==> config.mk <==
export PLATFORM = asap7
export DESIGN_NAME = sfx_sequencer
export DESIGN_NICKNAME = d
export VERILOG_FILES = /design/src/rtl/sfx_sequencer.sv
export SDC_FILE = /design/constraint.sdc
export NUM_CORES = 1
export LEC_CHECK = 0
export BUFFER_PORTS_ARGS = -buffer_cell BUFx2_ASAP7_75t_R
export CORE_ASPECT_RATIO = 0.8
export CORE_MARGIN = 1
export CORE_UTILIZATION = 53
export CORNER = TC
export DETAILED_ROUTE_END_ITERATION = 16
export GPL_ROUTABILITY_DRIVEN = 1
export GPL_TIMING_DRIVEN = 0
export PLACE_DENSITY = 0.83
export SETUP_SLACK_MARGIN = 2.0
export SLEW_MARGIN = 20
export SYNTH_ARGS = -nofsm -noshare
export SYNTH_HDL_FRONTEND = slang
export SYNTH_SLANG_ARGS = --single-unit
==> constraint.sdc <==
# times in ps, capacitances in fF
create_clock -name i_clk -period 440 [get_ports i_clk]
set_clock_uncertainty 15 [all_clocks]
set_input_delay 88 -clock i_clk [delete_from_list [all_inputs] [get_ports i_clk]]
set_output_delay 88 -clock i_clk [all_outputs]
set_load 0.5 [all_outputs]
==> src/rtl/sfx_sequencer.sv <==
// Sound-effect sequencer: steps through a fixed note table per effect, driving a divider frequency and gate.
// Optional build macro SFX_LOOP_EN: i_hold at the last-step expiry restarts the effect instead of finishing.
module sfx_sequencer #(
  parameter int          CLK_FREQ  = 12000000,
  parameter logic [31:0] IDLE_FREQ = 32'd1000
) (
  input  logic        i_clk,
  input  logic        i_rst,
  input  logic        i_trig,
  input  logic [1:0]  i_sel,
  input  logic        i_hold,
  output logic [31:0] o_freq,
  output logic        o_gate,
  output logic        o_active,
  output logic        o_done
);

  localparam int PRESC = CLK_FREQ / 1000;
  localparam int PW    = $clog2(PRESC);
  localparam logic [PW-1:0] PRESC_MAX = PW'(PRESC - 1);

  typedef enum logic [1:0] {IDLE, PLAY, FINISH} state_t;

  typedef struct packed {
    logic [31:0] freq;
    logic [7:0]  dur;
  } note_t;

  // freq 0 marks a rest; unused slots are never reached because is_last stops the walk
  function automatic note_t note_rom(input logic [1:0] sel, input logic [2:0] step);
    note_t n;
    n = '{freq: 32'd0, dur: 8'd1};
    case ({sel, step})
      5'b00_000: n = '{freq: 32'd1760, dur: 8'd20};
      5'b00_001: n = '{freq: 32'd1320, dur: 8'd20};
      5'b00_010: n = '{freq: 32'd880,  dur: 8'd20};
      5'b01_000: n = '{freq: 32'd110,  dur: 8'd50};
      5'b01_001: n = '{freq: 32'd0,    dur: 8'd20};
      5'b01_010: n = '{freq: 32'd98,   dur: 8'd50};
      5'b01_011: n = '{freq: 32'd82,   dur: 8'd80};
      5'b10_000: n = '{freq: 32'd55,   dur: 8'd60};
      5'b11_000: n = '{freq: 32'd440,  dur: 8'd30};
      5'b11_001: n = '{freq: 32'd494,  dur: 8'd30};
      5'b11_010: n = '{freq: 32'd523,  dur: 8'd30};
      5'b11_011: n = '{freq: 32'd494,  dur: 8'd30};
      default:   n = '{freq: 32'd0,    dur: 8'd1};
    endcase
    return n;
  endfunction

  function automatic logic is_last(input logic [1:0] sel, input logic [2:0] step);
    case (sel)
      2'd0:    return step >= 3'd2;
      2'd1:    return step >= 3'd3;
      2'd2:    return 1'b1;
      default: return step >= 3'd3;
    endcase
  endfunction

  state_t      r_state, w_state_nxt;
  logic [1:0]  r_sel, w_sel_nxt;
  logic [2:0]  r_step, w_step_nxt;
  logic [PW-1:0] r_presc;
  logic [7:0]  r_ms;
  logic [31:0] r_freq;
  logic        r_gate, r_active, r_done;
  logic        w_load, w_tick, w_expire, w_loop;
  note_t       w_nxt;

`ifdef SFX_LOOP_EN
  assign w_loop = i_hold;
`else
  assign w_loop = 1'b0 & i_hold;
`endif

  assign w_tick   = (r_presc == PRESC_MAX);
  assign w_expire = w_tick && (r_ms == 8'd1);
  assign w_nxt    = note_rom(w_sel_nxt, w_step_nxt);

  always_comb begin
    w_state_nxt = r_state;
    w_sel_nxt   = r_sel;
    w_step_nxt  = r_step;
    w_load      = 1'b0;
    case (r_state)
      PLAY: begin
        if (i_trig) begin
          w_sel_nxt  = i_sel;
          w_step_nxt = 3'd0;
          w_load     = 1'b1;
        end else if (w_expire) begin
          if (!is_last(r_sel, r_step)) begin
            w_step_nxt = r_step + 3'd1;
            w_load     = 1'b1;
          end else if (w_loop) begin
            w_step_nxt = 3'd0;
            w_load     = 1'b1;
          end else begin
            w_state_nxt = FINISH;
          end
        end
      end
      default: begin
        // FINISH accepts a trigger exactly like IDLE; its o_done pulse is still emitted
        if (i_trig) begin
          w_state_nxt = PLAY;
          w_sel_nxt   = i_sel;
          w_step_nxt  = 3'd0;
          w_load      = 1'b1;
        end else begin
          w_state_nxt = IDLE;
        end
      end
    endcase
  end

  always_ff @(posedge i_clk) begin
    if (i_rst) begin
      r_state  <= IDLE;
      r_sel    <= 2'd0;
      r_step   <= 3'd0;
      r_presc  <= '0;
      r_ms     <= 8'd0;
      r_freq   <= IDLE_FREQ;
      r_gate   <= 1'b0;
      r_active <= 1'b0;
      r_done   <= 1'b0;
    end else begin
      r_state  <= w_state_nxt;
      r_sel    <= w_sel_nxt;
      r_step   <= w_step_nxt;
      r_active <= (w_state_nxt == PLAY);
      r_done   <= (w_state_nxt == FINISH);
      if (w_load) begin
        r_presc <= '0;
        r_ms    <= w_nxt.dur;
        r_gate  <= (w_nxt.freq != 32'd0);
        if (w_nxt.freq != 32'd0) r_freq <= w_nxt.freq;
      end else if (r_state == PLAY && w_state_nxt == PLAY) begin
        if (w_tick) begin
          r_presc <= '0;
          r_ms    <= r_ms - 8'd1;
        end else begin
          r_presc <= r_presc + 1'b1;
        end
      end else begin
        r_presc <= '0;
        r_ms    <= 8'd0;
        r_gate  <= 1'b0;
      end
    end
  end

  assign o_freq   = r_freq;
  assign o_gate   = r_gate;
  assign o_active = r_active;
  assign o_done   = r_done;

endmodule
==> impl_summary.txt <==
----------------------------------------------------
[Outcome]
  Outcome ... complete, no violations

[Clock tree]
  Clock-pin transition on the worst setup and hold timing paths ... approximately 36 ps
  Cts-stage hold buffer count ... 0
  TritonCTS clock tree ... built
  Maximum level of the CTS H-tree ... 2
  CTS root buf ... BUFx2
  Number of CTS-inserted buffers ... 5
  Maximum number of buffers from clock root to sink ... 2
  Clock insertion delay at the later pin of the skew report ... 54 ps
  CTS sink cnt ... 41

[Synthesis]
  Avg Synthesized Cell Area ... roughly 0.12 sq um
  Top post-synthesis cells by count ... DFFHQNx1, INVx1, AND3x1
  Proportion of netlist area held by the largest area contributor ... a little under a third
  Most frequent cell after synthesis ... DFFHQNx1
  Synthesized instance count ... between 300 and 400
  Synthesized cell area ... a little under 40 sq um
  Yosys warning total ... 1
  Area leader, netlist ... DFFHQNx1
  Sequential share of the synthesized area ... between 30% and 40%
  Post-synth cell types ... 39
  Biggest area contributors in the synthesized netlist ... DFFHQNx1, AND3x1, AND2x2
  Most instantiated flip-flop cell in the synthesis netlist ... DFFHQNx1
  Seq cells post-synth ... just over 40
  Share of async-settable or async-resettable flops after synthesis ... 0%

[Pwr]
  IR drop worst, VDD ... 1.90 mV
  Power density over cell area ... around 5000 nW/um^2
  Power Total ... 0.228 mW
  Cell leakage power ... between 40 and 50 nW

[Critical path]
  CP Launch Point ... r_presc[2]
  Worst endpoint data arrival time ... ~460 ps
  Crit path launch type ... flop
  Critical path class ... flop to flop
  Worst Path Max Fanout ... 7
  Source of the worst register-to-register timing path ... r_presc[2]
  Kind of end point of the critical path ... flop
  Required time reported for the critical path endpoint ... about 470 ps

[GRT]
  Number of global-route vias before repair ... about 2700
  Remaining global-route overflow ... 0
  GRT Total Usage ... under 10%
  Global-route wire length before repair ... ~1200 um
  Largest net degree at the start of global routing ... 12

[Routing]
  M2 Wirelength ... just over 300 um
  Detail Route M3 WL ... ~340 um
  DR DRC count ... 0
  Wire length reported by the detailed router ... 759 um
  Via count of the routed design ... ~3100
  Routed M4 length ... 90 um
  Routed wire length per instance ... 1.68 um
  Count of TritonRoute iterations in the first routing pass ... 4
  Final antenna-violating net count ... 0
  DRC marker count from the first detailed-route iteration ... 60
  Average via count per standard cell ... about 6.8

[Timing]
  Final setup violation count ... 0
  Number of hold violations in the final report ... 0
  Max transition margin ... 73.0%
  Final critical-path share of the clock period ... 97.6%
  Min setup slack post-route ... 10.4 ps
  Top achievable clock speed ... approximately 2.3 GHz
  Final min period ... approximately 430 ps
  Transition at the pin with the smallest max-transition slack ... ~86 ps
  Unrepaired setup endpoints after global routing ... no
  Pins over their slew limit ... 0

[Final layout]
  Final-layout fill cell count ... between 300 and 400
  Multi-input logic area ... roughly 24 sq um
  Layout cell share with drive strength beyond 1 ... just under 40%
  Post-route standard cell area excluding fillers ... roughly 46 sq um
  Reg area ... 12.0 sq um
  Final-stage net count ... 402
  Signed area change from the synthesized netlist to the final layout ... 18.1%
  Count of inserted antenna diode cells ... 0

[Min path]
  Hold crit path type ... flop to flop
  Startpoint of the worst hold path ... o_active

[Placed design]
  Dpl ws ... -19.0 ps
  Final GP Congestion ... a little under 0.6
  Area after DPL ... 42.7 sq um
  DP HPWL ... about 560 um
  Buffers on Ports ... 18

[Floorplanning]
  Die Footprint ... about 110 sq um
  Starting density of the core ... between 50% and 60%
  DIE HEIGHT ... slightly below 10 um
  # rows ... 28
  Standard cell core area ... 71.9 sq um
  Count of pins on the block boundary ... roughly 40
  Horizontal die dimension ... approximately 12 um

[Job]
  Number of max-cap violations ... 0

----------------------------------------------------
==> routing by layer <==
| layer | up-vias | part of all wire (%) | GRT usage [%] |
|---|---|---|---|
| M4 | 30 | 12 | 2.21 |
| M2 | 1563 | 40 | 20.4 |
| M6 | 0 | 0 | 0 |
| M3 | 233 | 45 | 15.8 |
| M7 | - | 0 | 0 |
| M1 | 1240 | - | - |
| M5 | 0 | 3.3 | 2.03 |
==> worst paths after layout <==
check               endpoint  depth (start not counted)  slack [ps]
hold reg to reg   r_state[1]                          2          50
hold / removal    r_state[1]                          2          50
setup reg to reg   o_freq[3]                          9          10
setup / recovery   o_freq[3]                          9          10
==> through the flow <==
stage	hold slack (ps)	TNS, ps	cells	util [%]
6_report	49.7	0	452	64.0
5_1_grt	52.5	0	452	64.0
2_1_floorplan	47.1	0	347	-
3_3_place_gp	49.2	-66.7	421	59.5
3_5_place_dp	50.5	-67.0	421	59.5
4_1_cts	50.5	0	446	62.9
==> cells by family (layout without fill, tap and decap cells) <==
kind of cell           Yosys count  after routing  synth area share, %
AO/OA/AOI/OAI                   81             81                 25.3
XOR/XNOR                         6              6                 2.47
buffers and inverters           66            115                 9.70
flip-flops                      41             41                 30.7
other                            1             21                0.112
AND/OR/NAND/NOR                132            132                 31.7
==> power breakdown <==
| group | leakage (nW) | total, mW | switching (mW) | internal (mW) |
|---|---|---|---|---|
| Sequential | 9.08 | 0.118 | 0.00311 | 0.115 |
| Clock | 0.546 | 0.0526 | 0.0346 | 0.0180 |
| Combinational | 32.6 | 0.0567 | 0.0277 | 0.0289 |
| Total | 42.2 | 0.228 | 0.0655 | 0.162 |
==> repair_timing <==
item / 4_1_cts / 5_1_grt
pin swaps: 9 / 10
setup endpoints to repair: 7 / 6
gates resized for setup: 3 / 3
setup buffers: 18 / 6
==> area by class of cell <==
type	instances	area share (%)
Sequential cell	41	26.0
Timing Repair Buffer	42	7.42
Inverter	36	3.43
Tap cell	56	3.55
Tie cell	21	2.00
Multi-Input combinational cell	219	51.6
Buffer	30	4.79
Clock buffer	7	1.21
==> flip-flops by register name, indices dropped and copies added (netlist names) <==
register  flops
r_step        3
r_state       1
r_presc      14
o_gate        1
o_freq       11
r_sel         2
r_ms          8
o_active      1
==> placed cells by master, fill, tap and decap left out, types with 8 or more instances in the layout <==
cell / n
NAND2x1: 18
BUFx3: 25
OR2x2: 8
OR3x1: 14
OAI21x1: 8
AND2x2: 27
DFFHQNx1: 41
OA21x2: 14
TIELOx1: 21
NOR2x1: 10
BUFx2: 53
AND3x1: 33
INVx1: 36
AO21x1: 20
AOI21x1: 9
==> worst max-delay path: stages (launching register included) <==
cell and delay (ps):
DFFHQNx1 68, OR5x1 62, NOR2x1 17, AND5x2 45, AOI21x1 23, OA211x2 42
AO32x1 38, OR4x2 59, NAND2x2 17, AO221x2 28
No activity file was read; power rests on OpenSTA's default activity.
